===== src/rtl/pipeline_hazard_ctrl.sv =====
// pipeline_hazard_ctrl: stall/flush sequencer for the 5-stage LC-3b pipeline.
// Gates the PC and pipeline-register load enables, inserts bubbles on load-use
// hazards, taken control transfers and cache misses, and steps the two-access
// MEM stage of LDI/STI.
// Optional feature macro: STALL_CNT_EN enables the saturating stall/flush
// performance counters. When it is undefined, both counters read as zero.
module pipeline_hazard_ctrl #(
  parameter int unsigned CNT_W = 16
) (
  input  logic             clk,
  input  logic             rst,
  input  logic [2:0]       IF_ID_sr1,
  input  logic [2:0]       IF_ID_sr2,
  input  logic             IF_ID_use_sr1,
  input  logic             IF_ID_use_sr2,
  input  logic             ID_EX_mem_read,
  input  logic [2:0]       ID_EX_dest,
  input  logic             EX_MEM_mem_op,
  input  logic             EX_MEM_indirect,
  input  logic             EX_MEM_br_taken,
  input  logic             imem_resp,
  input  logic             dmem_resp,
  output logic             pc_load,
  output logic             IF_ID_load,
  output logic             ID_EX_load,
  output logic             EX_MEM_load,
  output logic             MEM_WB_load,
  output logic             IF_ID_bubble,
  output logic             ID_EX_bubble,
  output logic             EX_MEM_bubble,
  output logic             pc_sel_target,
  output logic             dmem_req,
  output logic             ind_phase2,
  output logic             ind_ptr_load,
  output logic [CNT_W-1:0] stall_cycles,
  output logic [CNT_W-1:0] flush_count
);

  typedef enum logic [1:0] {
    MEM_IDLE   = 2'd0,
    IND_FIRST  = 2'd1,
    IND_SECOND = 2'd2
  } mem_state_e;

  mem_state_e state_q, state_d;
  logic       mem_done;
  logic       load_use;
  logic       flush;

  // Next state of the indirect-access sequencer.
  always_comb begin
    state_d = state_q;
    unique case (state_q)
      MEM_IDLE:   if (EX_MEM_indirect) state_d = IND_FIRST;
      IND_FIRST:  if (dmem_resp)       state_d = IND_SECOND;
      IND_SECOND: if (dmem_resp)       state_d = MEM_IDLE;
      default:                         state_d = MEM_IDLE;
    endcase
  end

  // Indirect-access state register; reset aborts any access in flight.
  always_ff @(posedge clk or posedge rst) begin
    if (rst) state_q <= MEM_IDLE;
    else     state_q <= state_d;
  end

  // MEM completion and hazard detection.
  always_comb begin
    if (!EX_MEM_mem_op)       mem_done = 1'b1;
    else if (EX_MEM_indirect) mem_done = (state_q == IND_SECOND) && dmem_resp;
    else                      mem_done = dmem_resp;
    load_use = ID_EX_mem_read &&
               ((IF_ID_use_sr1 && (IF_ID_sr1 == ID_EX_dest)) ||
                (IF_ID_use_sr2 && (IF_ID_sr2 == ID_EX_dest)));
    flush    = !rst && EX_MEM_br_taken && mem_done;
  end

  // Prioritised load-enable / bubble generation.
  always_comb begin
    pc_load       = 1'b1;
    IF_ID_load    = 1'b1;
    ID_EX_load    = 1'b1;
    EX_MEM_load   = 1'b1;
    MEM_WB_load   = 1'b1;
    IF_ID_bubble  = 1'b0;
    ID_EX_bubble  = 1'b0;
    EX_MEM_bubble = 1'b0;
    pc_sel_target = 1'b0;
    if (rst) begin
      pc_load       = 1'b0;
      IF_ID_load    = 1'b0;
      ID_EX_load    = 1'b0;
      EX_MEM_load   = 1'b0;
      MEM_WB_load   = 1'b0;
      IF_ID_bubble  = 1'b1;
      ID_EX_bubble  = 1'b1;
      EX_MEM_bubble = 1'b1;
    end else if (EX_MEM_mem_op && !mem_done) begin
      pc_load     = 1'b0;
      IF_ID_load  = 1'b0;
      ID_EX_load  = 1'b0;
      EX_MEM_load = 1'b0;
      MEM_WB_load = 1'b0;
    end else if (EX_MEM_br_taken) begin
      pc_sel_target = 1'b1;
      IF_ID_bubble  = 1'b1;
      ID_EX_bubble  = 1'b1;
      EX_MEM_bubble = 1'b1;
    end else if (load_use) begin
      pc_load      = 1'b0;
      IF_ID_load   = 1'b0;
      ID_EX_bubble = 1'b1;
    end else if (!imem_resp) begin
      pc_load      = 1'b0;
      IF_ID_bubble = 1'b1;
    end
  end

  // Memory-side strobes, forced quiet while reset is held.
  always_comb begin
    dmem_req     = !rst && EX_MEM_mem_op;
    ind_phase2   = (state_q == IND_SECOND);
    ind_ptr_load = !rst && (state_q == IND_FIRST) && dmem_resp;
  end

`ifdef STALL_CNT_EN
  logic [CNT_W-1:0] stall_q, flush_q;

  // Saturating performance counters.
  always_ff @(posedge clk or posedge rst) begin
    if (rst) begin
      stall_q <= '0;
      flush_q <= '0;
    end else begin
      if (!pc_load && (stall_q != '1)) stall_q <= stall_q + 1'b1;
      if (flush && (flush_q != '1))    flush_q <= flush_q + 1'b1;
    end
  end

  assign stall_cycles = stall_q;
  assign flush_count  = flush_q;
`else
  assign stall_cycles = '0;
  assign flush_count  = '0;
`endif

endmodule


===== config.mk =====
export PLATFORM = asap7
export DESIGN_NAME = pipeline_hazard_ctrl
export DESIGN_NICKNAME = d
export VERILOG_FILES = /design/src/rtl/pipeline_hazard_ctrl.sv
export SDC_FILE = /design/constraint.sdc
export NUM_CORES = 1
export LEC_CHECK = 0
export BUFFER_PORTS_ARGS = -buffer_cell BUFx2_ASAP7_75t_R
export CORE_MARGIN = 1
export CORE_UTILIZATION = 35
export CORNER = WC
export CTS_CLUSTER_DIAMETER = 20
export CTS_CLUSTER_SIZE = 28
export DETAILED_ROUTE_END_ITERATION = 12
export PLACE_DENSITY = 0.81
export SLEW_MARGIN = 20
export SYNTH_ARGS = -nofsm -noshare
export SYNTH_HDL_FRONTEND = slang
export SYNTH_SLANG_ARGS = --single-unit

===== constraint.sdc =====
# times in ps, capacitances in fF
create_clock -name clk -period 380 [get_ports clk]
set_clock_uncertainty 15 [all_clocks]
set_input_delay 38 -clock clk [delete_from_list [all_inputs] [get_ports clk]]
set_output_delay 38 -clock clk [all_outputs]
set_load 2 [all_outputs]

==> impl_metrics.xml, run 1 <==
<?xml version="1.0" encoding="UTF-8"?>
<metrics>
  <group name="clock_network">
    <metric name="cts.sinks" unit="">2</metric>
    <metric name="worst_setup_hold_path_clk_slew" unit="ps">11</metric>
    <metric name="clockRootBuffer" unit="">BUFx2_ASAP7_75t_R</metric>
    <metric name="tritoncts" unit="">done</metric>
    <metric name="clk_latency" unit="ps">48</metric>
    <metric name="clk_path_buf_depth" unit="">2</metric>
    <metric name="htreeDepth" unit="">1</metric>
    <metric name="numCtsBuffers" unit="">3</metric>
  </group>
  <group name="critical_path">
    <metric name="sequence_of_cells_on_the_critical_path" unit="">INVx2, OAI21x1, AO21x2, OA211x2, OR2x2, BUFx6f</metric>
    <metric name="critical_path_s_largest_stage_delay" unit="ps">95</metric>
    <metric name="critical_path.max_fanout" unit="">4</metric>
    <metric name="path_type_of_the_worst_setup_path" unit="">flip-flop to output pin</metric>
    <metric name="worst_ep_arrival_time" unit="ps">341</metric>
    <metric name="crit_path_end_kind" unit="">output pin</metric>
    <metric name="cp-start-kind" unit="">flip-flop</metric>
    <metric name="crit_slowest_cell" unit="">DFFASRHQNx1_ASAP7_75t_R</metric>
    <metric name="critical_path_required" unit="ps">327</metric>
  </group>
  <group name="placement">
    <metric name="placed_area" unit="µm²">8.91</metric>
    <metric name="place.port_buffers" unit="">30</metric>
    <metric name="dpl.hpwl" unit="µm">146</metric>
    <metric name="preCtsSetupSlack" unit="ps">21.8</metric>
    <metric name="globalplace.congestion" unit="">0.501</metric>
  </group>
  <group name="pwr">
    <metric name="fraction_of_power_consumed_by_combinational_cells" unit="%">65.8</metric>
    <metric name="vdd_ir_drop_max" unit="µV">3110</metric>
    <metric name="power.share.sequential" unit="%">18.1</metric>
    <metric name="p_leak" unit="nW">88.9</metric>
    <metric name="p_per_area" unit="nW/µm²">5730</metric>
    <metric name="switching_share" unit="%">39.7</metric>
    <metric name="cellInternalPower" unit="µW">33.1</metric>
    <metric name="final_power" unit="µW">55.0</metric>
    <metric name="clock_group_share_of_total_power" unit="%">16.1</metric>
    <metric name="p_sw" unit="µW">21.8</metric>
  </group>
  <group name="final_layout">
    <metric name="max_flop_register" unit="">state_q</metric>
    <metric name="antennaDiodeCount" unit="">0</metric>
    <metric name="design_area" unit="µm²">9.59</metric>
    <metric name="area_growth_syn_to_layout" unit="%">41.2</metric>
    <metric name="layout.nets" unit="">129</metric>
    <metric name="largest_reg_flops" unit="">2</metric>
    <metric name="biggestRegsByFlops" unit="">state_q (2)</metric>
    <metric name="fraction_of_final_layout_cells_sized_beyond_drive_strength_1" unit="%">50.0</metric>
  </group>
  <group name="grt">
    <metric name="groute.usage.overall" unit="%">4.75</metric>
    <metric name="grt.overflow.total" unit="">0</metric>
    <metric name="number_of_global_route_vias_before_repair" unit="">636</metric>
    <metric name="grt_first_pass_wirelength" unit="µm">249</metric>
    <metric name="grt_max_degree" unit="">7</metric>
  </group>
  <group name="synthesis">
    <metric name="synth.distinct_cells" unit="">19</metric>
    <metric name="async_reset_ff_share" unit="%">100</metric>
    <metric name="synth_area_per_cell" unit="µm²">0.0944</metric>
    <metric name="yosys.cell_count.top_type" unit="">BUFx2_ASAP7_75t_R</metric>
    <metric name="ys_seq_area_share" unit="%">11.2</metric>
    <metric name="post_synth_instance_area" unit="µm²">6.79</metric>
    <metric name="count_of_mapped_cells_out_of_synthesis" unit="">72</metric>
    <metric name="synth_top_area_share" unit="%">37.6</metric>
    <metric name="netlist.top_cell.by_area" unit="">BUFx2_ASAP7_75t_R</metric>
    <metric name="ys_ff_latch" unit="">2</metric>
    <metric name="yosys_most_used_dff" unit="">DFFASRHQNx1_ASAP7_75t_R</metric>
    <metric name="synthTopCellsByArea" unit="">BUFx2_ASAP7_75t_R 38%, DFFASRHQNx1_ASAP7_75t_R 11%, XNOR2x2_ASAP7_75t_R 9.4%, AO21x1_ASAP7_75t_R 5.2%, XNOR2x1_ASAP7_75t_R 5.2%</metric>
    <metric name="netlist_top_cells_count" unit="">35 x BUFx2_ASAP7_75t_R, 4 x AO21x1_ASAP7_75t_R, 4 x XNOR2x2_ASAP7_75t_R</metric>
    <metric name="ys.warnings.count" unit="">1</metric>
  </group>
  <group name="floorplan">
    <metric name="initial_core_util" unit="%">36.0</metric>
    <metric name="pin_count" unit="">63</metric>
    <metric name="die_area" unit="µm²">41.0</metric>
    <metric name="num_rows" unit="">16</metric>
    <metric name="die-height" unit="µm">6.41</metric>
    <metric name="chipWidth" unit="µm">6.41</metric>
    <metric name="core" unit="µm²">18.9</metric>
  </group>
  <group name="sta">
    <metric name="rsz0062_at_grt" unit="">true</metric>
    <metric name="final-hold-violation-count" unit="">0</metric>
    <metric name="max_slew.worst_pin.slew" unit="ps">61.1</metric>
    <metric name="final-setup-viol-count" unit="">1</metric>
    <metric name="max-slew-margin-rel" unit="%">80.9</metric>
    <metric name="fin_ws" unit="ps">-13.6</metric>
    <metric name="layout_min_cycle_time" unit="ps">394</metric>
    <metric name="report.final.slew_viol_count" unit="">0</metric>
    <metric name="clock.fmax" unit="MHz">2540</metric>
    <metric name="min_period_over_period" unit="%">104</metric>
  </group>
  <group name="status">
    <metric name="run_status" unit="">complete, but fails checks</metric>
    <metric name="failed_checks" unit="">negative setup slack</metric>
  </group>
  <group name="min_path">
    <metric name="holdCritPathClass" unit="">primary input to asynchronous set/reset pin</metric>
  </group>
  <group name="route">
    <metric name="route.detailed.vias_per_inst" unit="">4.21</metric>
    <metric name="drt-wirelength-per-cell" unit="µm">1.11</metric>
    <metric name="dr_total_vias" unit="">590</metric>
    <metric name="dr.first_iter.drc_count" unit="">9</metric>
    <metric name="postRouteWirelength" unit="µm">156</metric>
    <metric name="number_of_antenna_violating_nets_in_the_routed_design" unit="">0</metric>
    <metric name="drt_pass1_iterations" unit="">2</metric>
    <metric name="drc" unit="">0</metric>
  </group>
  <group name="job">
    <metric name="max_cap_violations" unit="">0</metric>
  </group>
</metrics>
-- layer usage --
layer	global-route usage (%)	up-vias	wire length, µm
M3	7.41	78	59
M5	3.14	0	19
M1	-	232	-
M2	7.34	248	43
M6	0	0	0
M7	0	-	0
M4	6.22	32	33
-- layout by cell type, fill, tap and decap left out, drive strengths merged --
master / Yosys / layout
NAND2: 1 / 1
TIEHI: 1 / 2
DFFASRHQN: 2 / 2
NOR2: 2 / 2
XNOR2: 6 / 6
OA211: 2 / 2
AND2: 3 / 3
OAI21: 2 / 2
AND4: 3 / 3
INV: 4 / 4
AND3: 2 / 2
AO21: 6 / 6
BUF: 35 / 39
OR2: 1 / 1
OA21: 1 / 1
TIELO: 1 / 32
-- area by class of cell --
class / instances / area, µm²
fillers: 131 / 9.30
multi-input cells: 29 / 3.22
well taps: 32 / 0.933
tie cells: 34 / 1.49
inverters: 4 / 0.190
flip-flops and latches: 2 / 0.758
clock buffers: 3 / 0.219
repair buffers: 36 / 2.78
-- worst paths after layout --
check	start	end	slack, ps	cells past startpoint
setup / recovery	state_q[0]$_DFFE_PP0P_	ID_EX_bubble	-14	6
hold / removal	rst	state_q[0]$_DFFE_PP0P_	19	3
setup reg to reg	state_q[0]$_DFFE_PP0P_	state_q[1]$_DFFE_PP0P_	76	6
hold reg to reg	state_q[0]$_DFFE_PP0P_	state_q[1]$_DFFE_PP0P_	94	1
max in group asynchronous	rst	state_q[1]$_DFFE_PP0P_	312	3
min in group clk	EX_MEM_indirect	state_q[0]$_DFFE_PP0P_	32	2
-- power by group through the flow --
| stage | clock, mW | sequential [mW] | combinational [mW] |
|---|---|---|---|
| 6_report | 0.00885 | 0.00995 | 0.0362 |
| 5_1_grt | 0.00964 | 0.0101 | 0.0380 |
| 4_1_cts | 0.00895 | 0.00993 | 0.0325 |
| 3_5_place_dp | 0 | 0.0100 | 0.0303 |
| 3_3_place_gp | 0 | 0.00993 | 0.0301 |
| 2_1_floorplan | 0 | 0.0110 | 0.0248 |
-- through the flow --
stage,hold WS (ps),utilization [%],TNS (ps),cells
after floorplan,8.08,-,0,104
after global placement,42.9,47.1,0,133
after detailed placement,43.4,47.1,0,133
after CTS,20.2,49.9,-15.9,139
after global routing,19.2,50.8,-43.9,140
final,18.8,50.8,-13.6,140
-- critical path: cells and delay by family, from the launching register on --
family	cells	cell delay [ps]
buffers and inverters	2	48
and+or+nand+nor	1	38
AOI/OAI and AO/OA	3	112
DFF	1	95
-- cell families after synthesis --
logic type	Yosys count	share of synthesized area, %
compound gates	11	16.5
xor+xnor	6	14.6
buf+inv	39	40.3
flops	2	11.2
other cells	2	1.29
simple gates	12	16.1
-- repair_timing --
action                                 in CTS  in global routing
hold buffers                                1                  0
endpoints found under the hold margin       2                  0
resized for setup                           3                  3
setup buffers                               2                  1
setup endpoints to repair                   3                  4
pin swaps                                   2                  1
No activity file was read; power rests on OpenSTA's default activity.
==> run 2, diff against run 1 <==
Clock period 380 ps to 400 ps, I/O delays scaled along.
==> run 2 against run 1 <==
Net effect:
- the flow still finishes with violations (negative setup slack)
- die area is the same
- count of clock-buffer cells in the layout is the same
- worst setup slack gained 13 ps
- critical path depth is the same
- utilization shrank 0.85 points
- critical path type unchanged
- critical endpoint unchanged
==> impl_metrics.xml, run 2 (synthesis gave the netlist of run 1 again) <==
<?xml version="1.0" encoding="UTF-8"?>
<metrics>
  <group name="min_path">
    <metric name="holdCritPathClass" unit="">primary input to asynchronous set/reset pin</metric>
  </group>
  <group name="floorplan">
    <metric name="num_rows" unit="">16</metric>
    <metric name="initial_core_util" unit="%">36.0</metric>
    <metric name="chipWidth" unit="µm">6.41</metric>
    <metric name="die_area" unit="µm²">41.0</metric>
    <metric name="die-height" unit="µm">6.41</metric>
    <metric name="pin_count" unit="">63</metric>
    <metric name="core" unit="µm²">18.9</metric>
  </group>
  <group name="sta">
    <metric name="max-slew-margin-rel" unit="%">80.2</metric>
    <metric name="hold_slack" unit="ps">21.4</metric>
    <metric name="layout_min_cycle_time" unit="ps">401</metric>
    <metric name="fin_ws" unit="ps">-0.837</metric>
    <metric name="final-setup-viol-count" unit="">1</metric>
    <metric name="report.final.slew_viol_count" unit="">0</metric>
    <metric name="min_period_over_period" unit="%">100</metric>
    <metric name="setup-tns-final" unit="ps">-0.837</metric>
    <metric name="clock.fmax" unit="MHz">2490</metric>
    <metric name="max_slew.worst_pin.slew" unit="ps">63.3</metric>
    <metric name="final-hold-violation-count" unit="">0</metric>
    <metric name="rsz0062_at_grt" unit="">true</metric>
  </group>
  <group name="critical_path">
    <metric name="setup.reg_to_reg.worst_slack" unit="ps">83</metric>
    <metric name="worst_path_dominant_cell_family" unit="">compound AO/OA/AOI/OAI gates</metric>
    <metric name="crit_slowest_cell" unit="">DFFASRHQNx1_ASAP7_75t_R</metric>
    <metric name="timing.rr.start" unit="">state_q[0]$_DFFE_PP0P_</metric>
    <metric name="critical_path.max_fanout" unit="">5</metric>
    <metric name="worst_ep_arrival_time" unit="ps">346</metric>
    <metric name="critical_path_s_largest_stage_delay" unit="ps">95</metric>
    <metric name="crit-reg2reg-capture" unit="">state_q[1]$_DFFE_PP0P_</metric>
    <metric name="crit_path_end_kind" unit="">output pin</metric>
    <metric name="cp-start-kind" unit="">flip-flop</metric>
    <metric name="critical_path_buf_inv_count" unit="">2</metric>
    <metric name="critical_path_required" unit="ps">345</metric>
    <metric name="sequence_of_cells_on_the_critical_path" unit="">INVx2, OAI21x1, AO21x2, OA211x2, OR2x2, BUFx6f</metric>
    <metric name="path_type_of_the_worst_setup_path" unit="">flip-flop to output pin</metric>
    <metric name="reg2reg_depth" unit="">6</metric>
  </group>
  <group name="final_layout">
    <metric name="design_area" unit="µm²">9.43</metric>
    <metric name="layout.cells.most_common_list" unit="">37 x BUFx2_ASAP7_75t_R, 32 x TIELOx1_ASAP7_75t_R, 4 x XNOR2x2_ASAP7_75t_R</metric>
    <metric name="area_growth_syn_to_layout" unit="%">38.8</metric>
    <metric name="largest_reg_flops" unit="">2</metric>
    <metric name="fraction_of_final_layout_cells_sized_beyond_drive_strength_1" unit="%">49.5</metric>
    <metric name="max_flop_register" unit="">state_q</metric>
    <metric name="biggestRegsByFlops" unit="">state_q (2)</metric>
    <metric name="fill_cells" unit="">123</metric>
    <metric name="layout.nets" unit="">128</metric>
    <metric name="antennaDiodeCount" unit="">0</metric>
    <metric name="layout.cells.most_common" unit="">BUFx2_ASAP7_75t_R</metric>
  </group>
  <group name="status">
    <metric name="run_status" unit="">complete, but fails checks</metric>
    <metric name="failed_checks" unit="">negative setup slack</metric>
  </group>
  <group name="placement">
    <metric name="place.port_buffers" unit="">30</metric>
    <metric name="preCtsSetupSlack" unit="ps">40.1</metric>
    <metric name="placed_area" unit="µm²">8.91</metric>
    <metric name="dpl.hpwl" unit="µm">150</metric>
    <metric name="globalplace.congestion" unit="">0.502</metric>
  </group>
  <group name="clock_network">
    <metric name="clk_path_buf_depth" unit="">2</metric>
    <metric name="worst_setup_hold_path_clk_slew" unit="ps">11</metric>
    <metric name="tritoncts" unit="">done</metric>
    <metric name="htreeDepth" unit="">1</metric>
    <metric name="clockRootBuffer" unit="">BUFx2_ASAP7_75t_R</metric>
    <metric name="cts.sinks" unit="">2</metric>
    <metric name="numCtsBuffers" unit="">3</metric>
    <metric name="clk_latency" unit="ps">49</metric>
  </group>
  <group name="pwr">
    <metric name="p_per_area" unit="nW/µm²">5320</metric>
    <metric name="clock_group_share_of_total_power" unit="%">17.1</metric>
    <metric name="p_leak" unit="nW">85.1</metric>
    <metric name="p_sw" unit="µW">20.7</metric>
    <metric name="vdd_ir_drop_max" unit="µV">2270</metric>
    <metric name="power.share.sequential" unit="%">18.9</metric>
    <metric name="cellInternalPower" unit="µW">29.5</metric>
    <metric name="fraction_of_power_consumed_by_combinational_cells" unit="%">64.0</metric>
    <metric name="switching_share" unit="%">41.1</metric>
  </group>
  <group name="grt">
    <metric name="number_of_global_route_vias_before_repair" unit="">635</metric>
    <metric name="groute.usage.overall" unit="%">5.01</metric>
    <metric name="grt_first_pass_wirelength" unit="µm">262</metric>
    <metric name="grt_max_degree" unit="">7</metric>
    <metric name="grt.overflow.total" unit="">0</metric>
  </group>
  <group name="route">
    <metric name="drt-wirelength-per-cell" unit="µm">1.17</metric>
    <metric name="m3WireLength" unit="µm">63</metric>
    <metric name="dr.first_iter.drc_count" unit="">2</metric>
    <metric name="number_of_antenna_violating_nets_in_the_routed_design" unit="">0</metric>
    <metric name="drt_pass1_iterations" unit="">2</metric>
    <metric name="drc" unit="">0</metric>
    <metric name="dr_total_vias" unit="">591</metric>
    <metric name="drt-m2-wl" unit="µm">46</metric>
    <metric name="route.detailed.vias_per_inst" unit="">4.25</metric>
    <metric name="routed-wl-m4" unit="µm">31</metric>
    <metric name="postRouteWirelength" unit="µm">162</metric>
  </group>
  <group name="job">
    <metric name="max_cap_violations" unit="">0</metric>
  </group>
</metrics>
-- run 2: layer usage --
metal | up-vias | GRT usage (%) | part of all wire (%)
M7 | - | 0 | 0
M6 | 0 | 0 | 0
M5 | 0 | 3.66 | 13
M4 | 32 | 5.41 | 19
M3 | 78 | 8.10 | 39
M2 | 253 | 8.15 | 28
M1 | 228 | - | -
-- run 2: per-stage QoR --
step | power, mW | util (%) | std cells
final | 0.0502 | 49.9 | 139
after global routing | 0.0524 | 49.9 | 139
after CTS | 0.0488 | 49.5 | 138
after detailed placement | 0.0383 | 47.1 | 133
after global placement | 0.0380 | 47.1 | 133
after floorplan | 0.0341 | - | 104
-- run 2: layout make-up --
| type | count | area [µm²] | area share (%) |
|---|---|---|---|
| multi-input cells | 29 | 3.22 | 34.2 |
| repair buffers | 35 | 2.62 | 27.8 |
| tie cells | 34 | 1.49 | 15.8 |
| well taps | 32 | 0.933 | 9.89 |
| flip-flops and latches | 2 | 0.758 | 8.04 |
| clock buffers | 3 | 0.219 | 2.32 |
| inverters | 4 | 0.190 | 2.01 |
-- run 2: worst min-delay path, delay by kind of cell --
family / cells / cell delay, ps
buffers and inverters: 3 / 81
-- run 2: power by group through the flow --
stage                     Combinational (mW)  Clock, mW  Sequential (mW)
after floorplan                       0.0236          0           0.0105
after global placement                0.0285          0          0.00944
after detailed placement              0.0288          0          0.00951
after CTS                             0.0306    0.00876          0.00944
after global routing                  0.0338    0.00903          0.00963
final                                 0.0322    0.00858          0.00948
-- run 2: worst max path at each step --
| stage | start | endpoint | slack (ps) | cells after the start |
|---|---|---|---|---|
| after floorplan | state_q[0]$_DFFE_PP0P_ | ID_EX_bubble | 60 | 5 |
| after global placement | state_q[0]$_DFFE_PP0P_ | ID_EX_bubble | 44 | 6 |
| after detailed placement | state_q[0]$_DFFE_PP0P_ | ID_EX_bubble | 40 | 6 |
| after CTS | state_q[0]$_DFFE_PP0P_ | ID_EX_bubble | -4 | 6 |
| after global routing | state_q[0]$_DFFE_PP0P_ | ID_EX_bubble | -12 | 6 |
| final | state_q[0]$_DFFE_PP0P_ | ID_EX_bubble | -0.8 | 6 |
-- run 2: timing repair --
action                     CTS  global route
setup buffers                1             1
hold buffers                 1             0
hold endpoints to repair     2             0
pin swaps                    1             0
setup endpoints to repair    1             3
gates resized for setup      2             1
==> run 3, diff against run 2 <==
Settings changed: CTS_CLUSTER_SIZE 28 to 16, SETUP_SLACK_MARGIN set to 15.0, TNS_END_PERCENT set to 50.
==> run 3 against run 2 <==
Net effect:
- the flow still finishes with violations (negative setup slack)
- worst hold slack lost 0.12 ps
- sequential power is essentially flat
- sequential share of layout area shrank 0.086 points
- critical path type unchanged
- largest cell class unchanged
- highest routed layer unchanged
==> impl_metrics.xml, run 3 (synthesis gave the netlist of run 1 again) <==
<?xml version="1.0" encoding="UTF-8"?>
<metrics>
  <group name="sta">
    <metric name="max_slew.worst_pin.slew" unit="ps">62.8</metric>
    <metric name="fin_ws" unit="ps">-1.06</metric>
    <metric name="report.final.slew_viol_count" unit="">0</metric>
    <metric name="layout_min_cycle_time" unit="ps">401</metric>
    <metric name="clock.fmax" unit="MHz">2490</metric>
    <metric name="rsz0062_at_grt" unit="">true</metric>
    <metric name="final-setup-viol-count" unit="">1</metric>
    <metric name="max-slew-margin-rel" unit="%">80.4</metric>
    <metric name="final-hold-violation-count" unit="">0</metric>
    <metric name="min_period_over_period" unit="%">100</metric>
  </group>
  <group name="critical_path">
    <metric name="setup.reg_to_reg.worst_slack" unit="ps">95</metric>
    <metric name="crit-reg2reg-capture" unit="">state_q[1]$_DFFE_PP0P_</metric>
    <metric name="cp-startpoint" unit="">state_q[0]$_DFFE_PP0P_</metric>
    <metric name="critical_path_required" unit="ps">345</metric>
    <metric name="path_type_of_the_worst_setup_path" unit="">flip-flop to output pin</metric>
    <metric name="timing.rr.start" unit="">state_q[0]$_DFFE_PP0P_</metric>
    <metric name="crit_path_end_kind" unit="">output pin</metric>
    <metric name="worst_ep_arrival_time" unit="ps">346</metric>
    <metric name="reg2reg_depth" unit="">6</metric>
    <metric name="critical_path.max_fanout" unit="">5</metric>
    <metric name="capture_point_of_the_critical_path" unit="">ID_EX_bubble</metric>
    <metric name="cp-start-kind" unit="">flip-flop</metric>
  </group>
  <group name="pwr">
    <metric name="p_per_area" unit="nW/µm²">5500</metric>
    <metric name="final_power" unit="µW">52.5</metric>
    <metric name="p_leak" unit="nW">88.7</metric>
    <metric name="vdd_ir_drop_max" unit="µV">2300</metric>
  </group>
  <group name="floorplan">
    <metric name="core" unit="µm²">18.9</metric>
    <metric name="initial_core_util" unit="%">36.0</metric>
    <metric name="pin_count" unit="">63</metric>
    <metric name="die-height" unit="µm">6.41</metric>
    <metric name="chipWidth" unit="µm">6.41</metric>
    <metric name="num_rows" unit="">16</metric>
    <metric name="die_area" unit="µm²">41.0</metric>
  </group>
  <group name="grt">
    <metric name="global_route.usage.m4" unit="%">5.41</metric>
    <metric name="grt.overflow.total" unit="">0</metric>
    <metric name="grt_first_pass_wirelength" unit="µm">263</metric>
    <metric name="grt_max_degree" unit="">7</metric>
    <metric name="m2_track_usage_gr" unit="%">8.24</metric>
    <metric name="globalRoutem3Util" unit="%">8.02</metric>
    <metric name="groute.usage.overall" unit="%">5.03</metric>
    <metric name="top_usage_layer" unit="">M2</metric>
    <metric name="number_of_global_route_vias_before_repair" unit="">640</metric>
  </group>
  <group name="route">
    <metric name="drt-wirelength-per-cell" unit="µm">1.18</metric>
    <metric name="number_of_antenna_violating_nets_in_the_routed_design" unit="">0</metric>
    <metric name="postRouteWirelength" unit="µm">164</metric>
    <metric name="drc" unit="">0</metric>
    <metric name="dr.first_iter.drc_count" unit="">10</metric>
    <metric name="drt_pass1_iterations" unit="">2</metric>
    <metric name="dr_total_vias" unit="">588</metric>
    <metric name="route.detailed.vias_per_inst" unit="">4.23</metric>
  </group>
  <group name="final_layout">
    <metric name="layout.cells.most_common" unit="">BUFx2_ASAP7_75t_R</metric>
    <metric name="fraction_of_final_layout_cells_sized_beyond_drive_strength_1" unit="%">49.5</metric>
    <metric name="postLayoutCoreUtil" unit="%">50.5</metric>
    <metric name="layout.nets" unit="">128</metric>
    <metric name="design_area" unit="µm²">9.54</metric>
    <metric name="antennaDiodeCount" unit="">0</metric>
    <metric name="layout.cells.most_common_list" unit="">34 x BUFx2_ASAP7_75t_R, 32 x TIELOx1_ASAP7_75t_R, 4 x XNOR2x2_ASAP7_75t_R</metric>
    <metric name="biggestRegsByFlops" unit="">state_q (2)</metric>
    <metric name="largest_reg_flops" unit="">2</metric>
    <metric name="area_growth_syn_to_layout" unit="%">40.3</metric>
    <metric name="max_flop_register" unit="">state_q</metric>
  </group>
  <group name="clock_network">
    <metric name="htreeDepth" unit="">1</metric>
    <metric name="clk_latency" unit="ps">49</metric>
    <metric name="cts.sinks" unit="">2</metric>
    <metric name="numCtsBuffers" unit="">3</metric>
    <metric name="clockRootBuffer" unit="">BUFx2_ASAP7_75t_R</metric>
    <metric name="clk_path_buf_depth" unit="">2</metric>
    <metric name="worst_setup_hold_path_clk_slew" unit="ps">11</metric>
    <metric name="tritoncts" unit="">done</metric>
  </group>
  <group name="placement">
    <metric name="preCtsSetupSlack" unit="ps">40.1</metric>
    <metric name="place.port_buffers" unit="">30</metric>
    <metric name="globalplace.congestion" unit="">0.502</metric>
    <metric name="placed_area" unit="µm²">8.91</metric>
    <metric name="dpl.hpwl" unit="µm">150</metric>
  </group>
  <group name="job">
    <metric name="max_cap_violations" unit="">0</metric>
  </group>
  <group name="min_path">
    <metric name="holdCritPathClass" unit="">primary input to asynchronous set/reset pin</metric>
  </group>
  <group name="status">
    <metric name="run_status" unit="">complete, but fails checks</metric>
    <metric name="failed_checks" unit="">negative setup slack</metric>
  </group>
</metrics>
## run 3: area by class of cell
class                      count  area (µm²)
sequential                     2       0.758
fill                         121        9.36
inverter                       4       0.190
clock buffer                   3       0.219
timing repair buffer          35        2.73
tie                           34        1.49
multi-input combinational     29        3.22
tap                           32       0.933
## run 3: power by group
group / switching [mW] / internal [mW]
Clock: 0.00275 / 0.00583
Sequential: 0.00167 / 0.00783
Combinational: 0.0166 / 0.0177
Total: 0.0211 / 0.0313
## run 3: how the worst min path moves through the flow
stage	from	to	slack (ps)	cells past startpoint
6_report	rst	state_q[0]$_DFFE_PP0P_	21	3
5_1_grt	rst	state_q[1]$_DFFE_PP0P_	22	3
4_1_cts	rst	state_q[1]$_DFFE_PP0P_	20	3
3_5_place_dp	rst	state_q[0]$_DFFE_PP0P_	45	2
3_3_place_gp	rst	state_q[0]$_DFFE_PP0P_	45	2
2_1_floorplan	rst	state_q[0]$_DFFE_PP0P_	10	1
## run 3: critical path, stage by stage, from the launching register on
cell,delay [ps]
DFFASRHQNx1_ASAP7_75t_R,95
INVx2_ASAP7_75t_R,22
OAI21x1_ASAP7_75t_R,15
AO21x2_ASAP7_75t_R,45
OA211x2_ASAP7_75t_R,55
OR2x2_ASAP7_75t_R,38
BUFx6f_ASAP7_75t_R,26
## run 3: repair_timing
item / 4_1_cts / 5_1_grt
gates resized for setup: 3 / 4
hold buffers: 1 / 0
pin swaps: 2 / 0
hold endpoints to repair: 2 / 0
setup buffers: 1 / 1
setup endpoints to repair: 3 / 3
## run 3: per-stage QoR
step,setup TNS (ps),hold WS (ps),cells
2_1_floorplan,0,10.1,104
4_1_cts,-3.86,20.4,138
6_report,-1.06,21.3,139
3_5_place_dp,0,44.7,133
5_1_grt,-12.5,21.9,139
3_3_place_gp,0,44.9,133
## run 3: layer usage
layer / share of wire (%) / routed length (µm)
M2: 28 / 46
M3: 40 / 65
M4: 19 / 31
M5: 13 / 21
M6: 0 / 0
M7: 0 / 0
